`src/rtl/writeback_arbiter.sv`:
```
// rtl/writeback_arbiter.sv - arbitrates ALU/load writeback onto one register-file write port
// and tracks outstanding destination registers in a pending scoreboard.
module writeback_arbiter #(
  parameter int DATA_WIDTH   = 32,
  parameter int ADDR_WIDTH   = 5,
  parameter int STARVE_LIMIT = 3
) (
  input  logic                       clock,
  input  logic                       reset,
  input  logic                       alu_valid,
  output logic                       alu_ready,
  input  logic [ADDR_WIDTH-1:0]      alu_rd,
  input  logic [DATA_WIDTH-1:0]      alu_data,
  input  logic                       load_valid,
  output logic                       load_ready,
  input  logic [ADDR_WIDTH-1:0]      load_rd,
  input  logic [DATA_WIDTH-1:0]      load_data,
  input  logic                       reserve_valid,
  input  logic [ADDR_WIDTH-1:0]      reserve_rd,
  output logic                       write_enable,
  output logic [ADDR_WIDTH-1:0]      register_write_select,
  output logic [DATA_WIDTH-1:0]      register_data_write,
  output logic [(2**ADDR_WIDTH)-1:0] pending,
  output logic [15:0]                stall_count
);

  localparam int         NREG  = 2**ADDR_WIDTH;
  localparam logic [3:0] LIMIT = 4'(STARVE_LIMIT);

  typedef enum logic {PRI_LOAD, PRI_ALU} state_t;

  state_t                state, state_next;
  logic [3:0]            starve, starve_next;
  logic                  alu_xfer, load_xfer, refused;
  logic                  we_next;
  logic [ADDR_WIDTH-1:0] sel_next;
  logic [DATA_WIDTH-1:0] data_next;
  logic [NREG-1:0]       pending_next;
  logic [15:0]           stall_next;

  // Arbitration: the priority holder is always ready; the other side yields only on contention.
  always_comb begin
    alu_ready   = 1'b1;
    load_ready  = 1'b1;
    state_next  = state;
    starve_next = starve;
    if (state == PRI_LOAD) alu_ready  = ~load_valid;
    else                   load_ready = ~alu_valid;

    alu_xfer  = alu_valid & alu_ready;
    load_xfer = load_valid & load_ready;
    refused   = (alu_valid & ~alu_ready) | (load_valid & ~load_ready);

    if (alu_xfer)
      starve_next = 4'd0;
    else if (alu_valid && !alu_ready && starve != LIMIT)
      starve_next = starve + 4'd1;

    case (state)
      PRI_LOAD: if (starve_next == LIMIT) state_next = PRI_ALU;
      PRI_ALU:  if (alu_xfer)             state_next = PRI_LOAD;
      default:  state_next = PRI_LOAD;
    endcase
  end

  // Writes to x0 are accepted but suppressed; select/data hold as for an idle cycle.
  always_comb begin
    we_next   = 1'b0;
    sel_next  = register_write_select;
    data_next = register_data_write;
    if (alu_xfer && alu_rd != '0) begin
      we_next   = 1'b1;
      sel_next  = alu_rd;
      data_next = alu_data;
    end else if (load_xfer && load_rd != '0) begin
      we_next   = 1'b1;
      sel_next  = load_rd;
      data_next = load_data;
    end
  end

  // Clear applies first so a same-edge reserve of the written register wins.
  always_comb begin
    pending_next = pending;
    if (write_enable)  pending_next[register_write_select] = 1'b0;
    if (reserve_valid) pending_next[reserve_rd] = 1'b1;
    pending_next[0] = 1'b0;

    stall_next = stall_count;
    if (refused && stall_count != 16'hFFFF) stall_next = stall_count + 16'd1;
  end

  always_ff @(posedge clock or posedge reset) begin
    if (reset) begin
      state                 <= PRI_LOAD;
      starve                <= 4'd0;
      write_enable          <= 1'b0;
      register_write_select <= '0;
      register_data_write   <= '0;
      pending               <= '0;
      stall_count           <= 16'd0;
    end else begin
      state                 <= state_next;
      starve                <= starve_next;
      write_enable          <= we_next;
      register_write_select <= sel_next;
      register_data_write   <= data_next;
      pending               <= pending_next;
      stall_count           <= stall_next;
    end
  end

endmodule

```
`config.mk`:
```
export PLATFORM = ihp-sg13g2
export DESIGN_NAME = writeback_arbiter
export DESIGN_NICKNAME = d
export VERILOG_FILES = /design/src/rtl/writeback_arbiter.sv
export SDC_FILE = /design/constraint.sdc
export NUM_CORES = 1
export LEC_CHECK = 0
export ABC_AREA = 1
export BUFFER_PORTS_ARGS = -buffer_cell sg13g2_buf_2
export CORE_ASPECT_RATIO = 1.2
export CORE_MARGIN = 20
export CORE_UTILIZATION = 50
export DETAILED_ROUTE_END_ITERATION = 12
export GPL_ROUTABILITY_DRIVEN = 0
export PLACE_DENSITY_LB_ADDON = 0.08
export SLEW_MARGIN = 25
export SYNTH_ARGS = -nofsm -noshare
export SYNTH_HDL_FRONTEND = slang
export SYNTH_SLANG_ARGS = --single-unit
```
`constraint.sdc`:
```
create_clock -name clock -period 3.7 [get_ports clock]
set_input_delay 0.925 -clock clock [delete_from_list [all_inputs] [get_ports clock]]
set_output_delay 0.925 -clock clock [all_outputs]
set_load 0.05 [all_outputs]
```
==> results.json, run 1 <==
{
  "netlist_area_um2": 7670,
  "routed_wire_length_per_instance_um": 26.7,
  "post_route_cells_drive_above_1_share_pct": 29.0,
  "hpwl_reported_at_the_end_of_detailed_placement_mm": 14.6,
  "p_leak_nw": 384,
  "ctsRootBufferMaster": "buf_4",
  "hold-path-cell-count": 2,
  "num-fill-cells": 782,
  "worst-setup-path-type": "in -> out",
  "crit_path_largest_cell_delay_ns": 0.17,
  "cts.sinks": 90,
  "path_type_of_the_worst_min_delay_path": "reg -> reg",
  "dp.cells": 646,
  "design.portCount": 172,
  "grt_usage_pct": 9.04,
  "dr_wl_metal3_mm": 8.12,
  "routed_wl_mm": 17.9,
  "well_tap_cell_count": 0,
  "crit_top_cell": "buf_2",
  "grt_first_pass_wirelength_mm": 27.1,
  "floorplan.die_area_um2": 26900,
  "insertion_delay_ns": 0.34,
  "cts_setup_buffers": 0,
  "stdcell_area_um2": 9700,
  "areaGrowthSynthToFinish_pct": 26.5,
  "power.density_nw_per_um2": 372,
  "clock_tree_from_tritoncts": "built",
  "power.total_mw": 3.61,
  "worst_max_slew_pin_slew_ns": 0.476,
  "timing.setup.tns_ns": 0,
  "worstRegToRegCells": 12,
  "critical-path-slowest-cell": "buf_2",
  "h_tree_depth": 4,
  "fp.dieH_um": 176,
  "cts_hold_repair.buffers": 0,
  "ir_worst_vdd_v": 0.00294,
  "ctsResizeCount": 0,
  "syn-mean-instance-area_um2": 16.6,
  "finalClockSkew_ns": 0.00476,
  "drt_drc_violations_left": 0,
  "routedLengthmetal2_mm": 9.45,
  "yosysWarnings": 1,
  "setup-violations-final": 0,
  "timing.critical_path.fanout_max": 4,
  "initialDrtViolationCount": 149,
  "cts-buffers-inserted": 17,
  "setup.worst_path.start_class": "input port",
  "synthDistinctLibCells": 25,
  "antenna_violating_nets_post_route": 0,
  "violations": "fanout limit",
  "clk_transition_reported_paths_ns": 0.04,
  "crit_chain": "buf_2 -> nand2_1 -> buf_2",
  "worst-endpoint-required_ns": 2.77,
  "largest_net_degree_at_the_start_of_global_routing": 17,
  "numPortBuffers": 170,
  "number_of_instances_in_the_synthesized_netlist": 462,
  "timing_max_transition_violations_final": 0,
  "avgViaCountPerCell": 5.68,
  "syn_nets": 546,
  "max_fanout_violation_count": 1,
  "postPlaceCellArea_um2": 9280,
  "final-hold-violation-count": 0,
  "worst_setup_path_end_kind": "primary output",
  "final_nets": 749,
  "dr_total_vias": 3799,
  "initial_utilization_pct": 51.4,
  "grt_setup_unrepaired": "false",
  "status": "finished, violations left",
  "via_count_of_the_first_global_routing_pass": 3993,
  "die_width_um": 153,
  "fmaxAchievable_mhz": 453,
  "metal4RoutedLength_um": 282,
  "layout_min_cycle_time_ns": 2.21,
  "firstDrtPassIters": 4,
  "min_period_over_period_pct": 59.6,
  "post_synthesis_sequential_area_ratio_pct": 57.5,
  "placementRows": 35,
  "whs_ns": 0.293,
  "max-clock-path-buffers": 2,
  "topRoutingLayerUsed": "Metal4",
  "cp.arrival_ns": 1.28,
  "placeableCoreArea_um2": 14900,
  "ys_seq_elements": 90,
  "antenna_cells": 0,
  "final_cell_count_no_fill": 669,
  "drv_cap": 0,
  "grt.overflow.total": 0,
  "timing.max_slew.rel_slack_pct": 81.0,
  "antenna_found_initial": 0
}
[final timing paths]
kind,to,start,slack (ns)
hold reg to reg,pending[15],pending[15],0.29
setup reg to reg,stall_count[1],stall_count[0],1.67
min in group asynchronous,register_write_select[0],reset,0.96
max in group asynchronous,register_data_write[17],reset,1.98
hold / removal,pending[15],pending[15],0.29
setup / recovery,load_ready,alu_valid,1.49
[cells by family after synthesis]
group / synth area share (%)
AOI/OAI and AO/OA: 18.7
other: 0.0947
xor gates and xnor gates: 2.27
and+or+nand+nor: 16.4
DFF: 57.5
buffers and inverters: 4.99
[synthesized netlist by cell type, drive strengths merged]
| master | instances | area share, % |
|---|---|---|
| nand2 | 25 | 2.5 |
| xor2 | 2 | 0.38 |
| xnor2 | 10 | 1.9 |
| dfrbpq | 90 | 58 |
| a22oi | 2 | 0.28 |
| nand4 | 1 | 0.14 |
| buf | 27 | 3.0 |
| nor4 | 2 | 0.28 |
| inv | 28 | 2.0 |
| nand3b | 1 | 0.17 |
| nor2 | 38 | 3.6 |
| nor3 | 7 | 1.1 |
| nand2b | 6 | 0.78 |
| and3 | 1 | 0.17 |
| nand3 | 29 | 3.4 |
| o21ai | 86 | 10 |
| a21oi | 70 | 8.3 |
| and2 | 2 | 0.24 |
| nor2b | 34 | 4.0 |
| tielo | 1 | 0.095 |
[worst max-delay path, delay by kind of cell]
kind                   cells  cell delay [ns]
buffers and inverters      2             0.24
AND/OR/NAND/NOR            1             0.11
[cells in the final DEF (no fill, tap or decap), drive strengths merged, types with 2 or more instances in the layout]
| cell | n |
|---|---|
| buf | 228 |
| dfrbpq | 90 |
| o21ai | 86 |
| a21oi | 70 |
| nor2 | 38 |
| nor2b | 34 |
| inv | 34 |
| nand3 | 29 |
| nand2 | 25 |
| xnor2 | 10 |
| nor3 | 7 |
| nand2b | 6 |
| nor4 | 2 |
| a22oi | 2 |
| and2 | 2 |
| xor2 | 2 |
[stage by stage]
step           util [%]  worst slack (ns)
2_1_floorplan         -              1.01
3_3_place_gp       62.2              1.32
3_5_place_dp       62.2              1.27
4_1_cts            65.0              1.49
5_1_grt            65.0              1.45
6_report           65.0              1.49
[sequential cells by signal (all words and copies together), names as in the netlist]
register and count:
register_write_select 5, starve 4, register_data_write 32, write_enable 1, pending 31, stall_count 16, state 1
[cell type report]
type,count,area [µm²],area share (%)
tie cells,1,7.26,0.0748
inverters,28,154,1.59
flip-flops and latches,90,4410,45.4
clock buffers,17,392,4.04
repair buffers,211,1840,19.0
clock inverters,6,32.7,0.337
multi-input cells,316,2870,29.6
[power breakdown]
part / total [mW] / switching, mW / internal, mW
combinational: 1.17 / 0.857 / 0.318
clock: 0.573 / 0.242 / 0.331
sequential: 1.86 / 0.131 / 1.73
total: 3.61 / 1.23 / 2.38
[layer usage]
metal / GRT usage, % / vias up
Metal1: - / 2052
Metal4: 0.205 / 0
Metal2: 22.2 / 1689
Metal3: 14.7 / 58
Metal5: 0 / -
Power figures use the tool's default switching activity.
==> run 2, diff against run 1 <==
--- a/config.mk
+++ b/config.mk
@@ -5,11 +5,11 @@
 export SDC_FILE = /design/constraint.sdc
 export NUM_CORES = 1
 export LEC_CHECK = 0
-export ABC_AREA = 1
+export ABC_AREA = 0
 export BUFFER_PORTS_ARGS = -buffer_cell sg13g2_buf_2
 export CORE_ASPECT_RATIO = 1.2
 export CORE_MARGIN = 20
-export CORE_UTILIZATION = 50
+export CORE_UTILIZATION = 46
 export DETAILED_ROUTE_END_ITERATION = 12
 export GPL_ROUTABILITY_DRIVEN = 0
 export PLACE_DENSITY_LB_ADDON = 0.08
==> constraint.sdc (replaced) <==
create_clock -name clock -period 1.77 [get_ports clock]
set_input_delay 0.4425 -clock clock [delete_from_list [all_inputs] [get_ports clock]]
set_output_delay 0.4425 -clock clock [all_outputs]
set_load 0.05 [all_outputs]
==> results.json, run 2 <==
{
  "final_nets": 747,
  "numPortBuffers": 170,
  "worstReg2RegEnd": "register_data_write[1]",
  "ys_seq_elements": 90,
  "grt.overflow.total": 0,
  "insertion_delay_ns": 0.34,
  "cts_hold_repair.buffers": 0,
  "cts-buffers-inserted": 17,
  "critical-path-slowest-cell": "buf_2",
  "cp.arrival_ns": 1.05,
  "grt_setup_unrepaired": "false",
  "metal4RoutedLength_um": 458,
  "max-clock-path-buffers": 2,
  "finalClockSkew_ns": 0.00306,
  "worstHoldEndpoint": "register_data_write[16]",
  "dr_total_vias": 3966,
  "dp_worst_setup_slack_ns": 0.225,
  "hpwl_reported_at_the_end_of_detailed_placement_mm": 15.6,
  "yosysTopAreaCellShare_pct": 57.6,
  "cell_type_contributing_the_most_total_cell_area_after_synthesis": "dfrbpq_1",
  "power.total_mw": 7.29,
  "fp.dieH_um": 181,
  "ctsRootBufferMaster": "buf_4",
  "clock_tree_from_tritoncts": "built",
  "antenna_violating_nets_post_route": 0,
  "worst-endpoint-required_ns": 1.33,
  "h_tree_depth": 4,
  "timing_max_transition_violations_final": 0,
  "min_period_over_period_pct": 84.2,
  "routedLengthmetal2_mm": 10.0,
  "yosys-top-cells-count": "dfrbpq_1, o21ai_1, a21oi_1, inv_1, nand2b_1",
  "worst_setup_path_end_kind": "primary output",
  "max_fanout_violation_count": 1,
  "status": "finished, violations left",
  "initialDrtViolationCount": 158,
  "crit_chain": "buf_2 -> inv_1 -> nor2_1 -> inv_1 -> buf_2",
  "drt_drc_violations_left": 0,
  "crit_family": "buffers and inverters",
  "min_from": "alu_data[16]",
  "well_tap_cell_count": 0,
  "power.density_nw_per_um2": 746,
  "floorplan.die_area_um2": 28600,
  "netlist_area_um2": 7660,
  "synth.mux.area_fraction_pct": 0.948,
  "largest_net_degree_at_the_start_of_global_routing": 17,
  "placementRows": 36,
  "final-hold-violation-count": 0,
  "fraction_of_the_mapped_netlist_area_in_compound_gates_pct": 19.6,
  "timing.critical_path.fanout_max": 6,
  "synth_area_leaders": "dfrbpq_1, o21ai_1, a21oi_1, nand2b_1, a22oi_1",
  "cts.sinks": 90,
  "design.portCount": 172,
  "routed_wl_mm": 19.0,
  "placeableCoreArea_um2": 16000,
  "ir_worst_vdd_v": 0.00795,
  "synth_comb_area_leader": "compound AO/OA/AOI/OAI gates",
  "clk_transition_reported_paths_ns": 0.04,
  "worstRegToRegCells": 6,
  "worst_max_slew_pin_slew_ns": 0.468,
  "syn-mean-instance-area_um2": 16.9,
  "synth.most_common_cell": "dfrbpq_1",
  "number_of_instances_in_the_synthesized_netlist": 452,
  "timing.setup.tns_ns": 0,
  "dr_wl_metal3_mm": 8.53,
  "layout_top_registers": "register_data_write (32), pending (31), stall_count (16)",
  "layout_min_cycle_time_ns": 1.49,
  "cts_setup_buffers": 0,
  "synth_simple_gate_area_share_pct": 15.2,
  "setup.worst_path.start_class": "input port",
  "crit_buf_inv": 4,
  "antenna_found_initial": 0,
  "post_synthesis_sequential_area_ratio_pct": 57.6,
  "violations": "fanout limit",
  "synthDistinctLibCells": 29,
  "ctsResizeCount": 0,
  "initial_utilization_pct": 47.9,
  "avgViaCountPerCell": 5.95,
  "yosys.area_share.xor_xnor_pct": 0.758,
  "p_leak_nw": 446,
  "layout_common_cells": "buf_2, dfrbpq_1, o21ai_1",
  "post_route_cells_drive_above_1_share_pct": 29.1,
  "areaGrowthSynthToFinish_pct": 27.6,
  "path_type_of_the_worst_min_delay_path": "in -> reg",
  "die_width_um": 158,
  "reg2reg_setup_slack_ns": 0.56,
  "worst-setup-path-type": "in -> out",
  "grt_first_pass_wirelength_mm": 28.8,
  "routed_wire_length_per_instance_um": 28.5,
  "syn_nets": 536,
  "fmaxAchievable_mhz": 671,
  "largest_register_ff_count": 32,
  "drv_cap": 0,
  "hold-path-cell-count": 3,
  "final_standard_cell_utilization_of_the_core_pct": 61.1,
  "layout.cells.most_common": "buf_2",
  "crit_path_largest_cell_delay_ns": 0.18,
  "firstDrtPassIters": 4,
  "yosysWarnings": 1,
  "setup-violations-final": 0,
  "grt_usage_pct": 9.11,
  "antenna_cells": 0,
  "timing.max_slew.rel_slack_pct": 81.3,
  "synth-main-ff-cell": "dfrbpq_1",
  "via_count_of_the_first_global_routing_pass": 4172,
  "registers.top_by_ff_count": "register_data_write",
  "fin_ws_ns": 0.280,
  "regToRegStartpoint": "state"
}
## run 2: cell types whose count changed in the layout (fill, tap and decap cells not counted), sizes merged, moves of 8 or more
cell    before  now
o21ai       86   67
a21oi       70   50
nand3       29   14
nor2        38   14
a22oi        2   35
nor2b       34    4
xnor2       10    2
inv         34   52
nand2b       6   43
## run 2: layer usage
layer | track usage, % | part of all wire, % | vias up
Metal1 | - | - | 2069
Metal2 | 22.3 | 53 | 1809
Metal3 | 14.6 | 45 | 84
Metal4 | 0.264 | 2.4 | 4
Metal5 | 0 | 0.042 | -
## run 2: cell type report
class	count	area (µm²)
Fill cell	875	6230
Sequential cell	90	4410
Multi-Input combinational cell	291	2800
Timing Repair Buffer	216	1880
Clock buffer	17	392
Inverter	46	252
Clock inverter	6	32.7
Tie cell	1	7.26
## run 2: how the worst max path moves through the flow
stage | cells past startpoint | end | startpoint
after detailed placement | 7 | register_data_write[14] | load_rd[2]
final | 5 | alu_ready | load_valid
after global placement | 5 | alu_ready | load_valid
after global routing | 5 | alu_ready | load_valid
after floorplan | 1 | pending[10] | reset
after CTS | 5 | alu_ready | load_valid
## run 2: power by group
group	internal, mW	switching [mW]
logic	0.645	1.62
clock network	0.693	0.505
registers	3.55	0.274
## run 2: logic make-up (layout without fill, tap and decap cells)
logic type	after synthesis	in the layout
AND/OR/NAND/NOR	127	127
XOR/XNOR	4	4
flip-flops	90	90
multiplexers	4	4
AO/OA/AOI/OAI	156	156
other	1	1
buffers and inverters	70	285
## run 2: stage by stage
stage	hold WS (ns)	instances	area (µm²)
3_5_place_dp	0.283	644	9350
2_1_floorplan	0.283	452	7660
5_1_grt	0.235	667	9770
3_3_place_gp	0.280	644	9350
6_report	0.268	667	9770
4_1_cts	0.255	667	9770
## run 2: tightest hold or removal path, stage by stage
cell and delay [ns]:
buf_2 0.06, inv_1 0.03, a22oi_1 0.05
==> run 3, diff against run 2 <==
--- a/config.mk
+++ b/config.mk
@@ -5,11 +5,11 @@
 export SDC_FILE = /design/constraint.sdc
 export NUM_CORES = 1
 export LEC_CHECK = 0
-export ABC_AREA = 0
+export ABC_AREA = 1
 export BUFFER_PORTS_ARGS = -buffer_cell sg13g2_buf_2
 export CORE_ASPECT_RATIO = 1.2
 export CORE_MARGIN = 20
-export CORE_UTILIZATION = 46
+export CORE_UTILIZATION = 50
 export DETAILED_ROUTE_END_ITERATION = 12
 export GPL_ROUTABILITY_DRIVEN = 0
 export PLACE_DENSITY_LB_ADDON = 0.08
==> constraint.sdc (replaced) <==
create_clock -name clock -period 1.4 [get_ports clock]
set_input_delay 0.35 -clock clock [delete_from_list [all_inputs] [get_ports clock]]
set_output_delay 0.35 -clock clock [all_outputs]
set_load 0.05 [all_outputs]
==> results.json, run 3 (same netlist as run 1, synthesis figures left out) <==
{
  "insertion_delay_ns": 0.34,
  "timing.max_slew.rel_slack_pct": 84.4,
  "dr_total_vias": 3982,
  "floorplan.die_area_um2": 26900,
  "routed_wire_length_per_instance_um": 25.6,
  "path_type_of_the_worst_min_delay_path": "in -> reg",
  "fmaxAchievable_mhz": 685,
  "antenna_cells": 0,
  "registers.top_by_ff_count": "register_data_write",
  "areaGrowthSynthToFinish_pct": 32.3,
  "crit_family": "simple AND/OR/NAND/NOR gates",
  "critical-path-slowest-cell": "dfrbpq_2",
  "cts.sinks": 90,
  "fin_ws_ns": -0.0602,
  "routed_wl_mm": 18.0,
  "clk_transition_reported_paths_ns": 0.04,
  "h_tree_depth": 4,
  "timing_max_transition_violations_final": 0,
  "antenna_violating_nets_post_route": 0,
  "grt_usage_pct": 9.08,
  "clock_tree_from_tritoncts": "built",
  "p_leak_nw": 361,
  "num-fill-cells": 776,
  "postPlaceCellArea_um2": 9610,
  "dp.cells": 675,
  "cp.arrival_ns": 1.67,
  "stdcell_area_um2": 10100,
  "worst_max_slew_pin_slew_ns": 0.391,
  "antenna_found_initial": 0,
  "power.density_nw_per_um2": 954,
  "max-clock-path-buffers": 2,
  "hpwl_reported_at_the_end_of_detailed_placement_mm": 14.6,
  "placeableCoreArea_um2": 14900,
  "largest_net_degree_at_the_start_of_global_routing": 17,
  "grt_first_pass_wirelength_mm": 27.3,
  "violations": "fanout limit, setup timing",
  "setup.worst_path.start_class": "flop",
  "fp.dieH_um": 176,
  "firstDrtPassIters": 4,
  "timing.setup.tns_ns": -0.672,
  "drv_cap": 0,
  "via_count_of_the_first_global_routing_pass": 4091,
  "crit_path_largest_cell_delay_ns": 0.19,
  "min_period_over_period_pct": 104,
  "crit_chain": "nand2_2 -> nor3_2 -> nand4_1 -> nor3_2 -> nand3_1 -> nor3_2 -> nand2b_2 -> nand2_2 -> buf_8 -> nand2_2 -> o21ai_1",
  "final_cell_count_no_fill": 703,
  "timing.critical_path.fanout_max": 8,
  "final_nets": 783,
  "placementRows": 35,
  "setup-violations-final": 16,
  "post_route_cells_drive_above_1_share_pct": 32.9,
  "worst-endpoint-required_ns": 1.61,
  "layout_top_registers": "register_data_write (32), pending (31), stall_count (16)",
  "layout_min_cycle_time_ns": 1.46,
  "grt.overflow.total": 0,
  "ctsRootBufferMaster": "buf_4",
  "final-hold-violation-count": 0,
  "status": "finished, violations left",
  "max_fanout_violation_count": 1,
  "finalClockSkew_ns": 0.00514,
  "worst-setup-path-type": "reg -> reg",
  "whs_ns": 0.205,
  "numPortBuffers": 170,
  "drt_drc_violations_left": 0,
  "cts-buffers-inserted": 17,
  "well_tap_cell_count": 0,
  "initial_utilization_pct": 51.4,
  "initialDrtViolationCount": 242,
  "die_width_um": 153,
  "layout_common_cells": "buf_2, o21ai_1, dfrbpq_1",
  "design.portCount": 172,
  "crit_buf_inv": 1,
  "largest_register_ff_count": 32,
  "cts_hold_repair.buffers": 0,
  "worst_setup_path_end_kind": "flop",
  "avgViaCountPerCell": 5.66,
  "ir_worst_vdd_v": 0.0119,
  "layout.cells.most_common": "buf_2",
  "grt_setup_unrepaired": "true"
}
-- run 3: cell count changes in the layout (fill, tap and decap cells not counted), moves of 11 or more --
cell and change:
a21oi_1 +20, buf_1 +11, nand3_1 +15, nand2_2 +12
o21ai_1 +19, nand2b_1 -38, inv_1 -19, nor2b_1 +30
a22oi_1 -33, nor2_1 +24
-- run 3: layout make-up --
type	instances	area [µm²]	share of cell area (%)
Sequential cell	90	4420	43.5
Tie cell	1	7.26	0.0715
Multi-Input combinational cell	316	2900	28.6
Clock inverter	6	32.7	0.322
Clock buffer	17	392	3.86
Timing Repair Buffer	245	2240	22.0
Inverter	28	156	1.54
-- run 3: power by group --
part | switching, mW | internal [mW] | total, mW
Combinational | 2.33 | 0.937 | 3.27
Clock | 0.639 | 0.875 | 1.51
Sequential | 0.317 | 4.58 | 4.89
-- run 3: timing repair --
item / 4_1_cts / 5_1_grt
setup endpoints to repair: 0 / 19
resized for setup: 0 / 14
setup buffers: 0 / 5
-- run 3: worst reg2reg max path, stage delays in order (launching register included) --
cell      delay [ns]
dfrbpq_2        0.19
nand2_2         0.06
nor3_2          0.11
nand4_1         0.16
nor3_2          0.14
nand3_1         0.15
nor3_2          0.16
nand2b_2        0.07
nand2_2         0.09
buf_8           0.11
nand2_2         0.04
o21ai_1         0.04
-- run 3: worst paths after layout --
check	from	endpoint	slack, ns	cells after the start
setup / recovery	stall_count[0]	stall_count[1]	-0.06	11
hold / removal	load_rd[4]	register_write_select[4]	0.21	3
setup reg to reg	stall_count[0]	stall_count[1]	-0.06	11
hold reg to reg	pending[16]	pending[16]	0.29	2
max in group asynchronous	reset	register_data_write[11]	0.72	4
min in group asynchronous	reset	stall_count[11]	0.28	2
-- run 3: stage by stage --
step | setup slack, ns | utilization, % | power (mW)
finish | -0.0602 | 68.0 | 9.67
CTS | 0.0186 | 67.2 | 9.69
global route | -0.162 | 68.0 | 10.1
floorplan | -0.207 | - | 7.02
detailed placement | -0.184 | 64.4 | 8.18
global placement | 0.0287 | 64.3 | 8.11
-- run 3: metal layers --
layer	global-route usage (%)	vias to the layer above	wire length, µm
Metal5	0	-	11
Metal4	0	4	524
Metal3	14.2	99	7960
Metal2	23.3	1762	9520
Metal1	-	2117	-
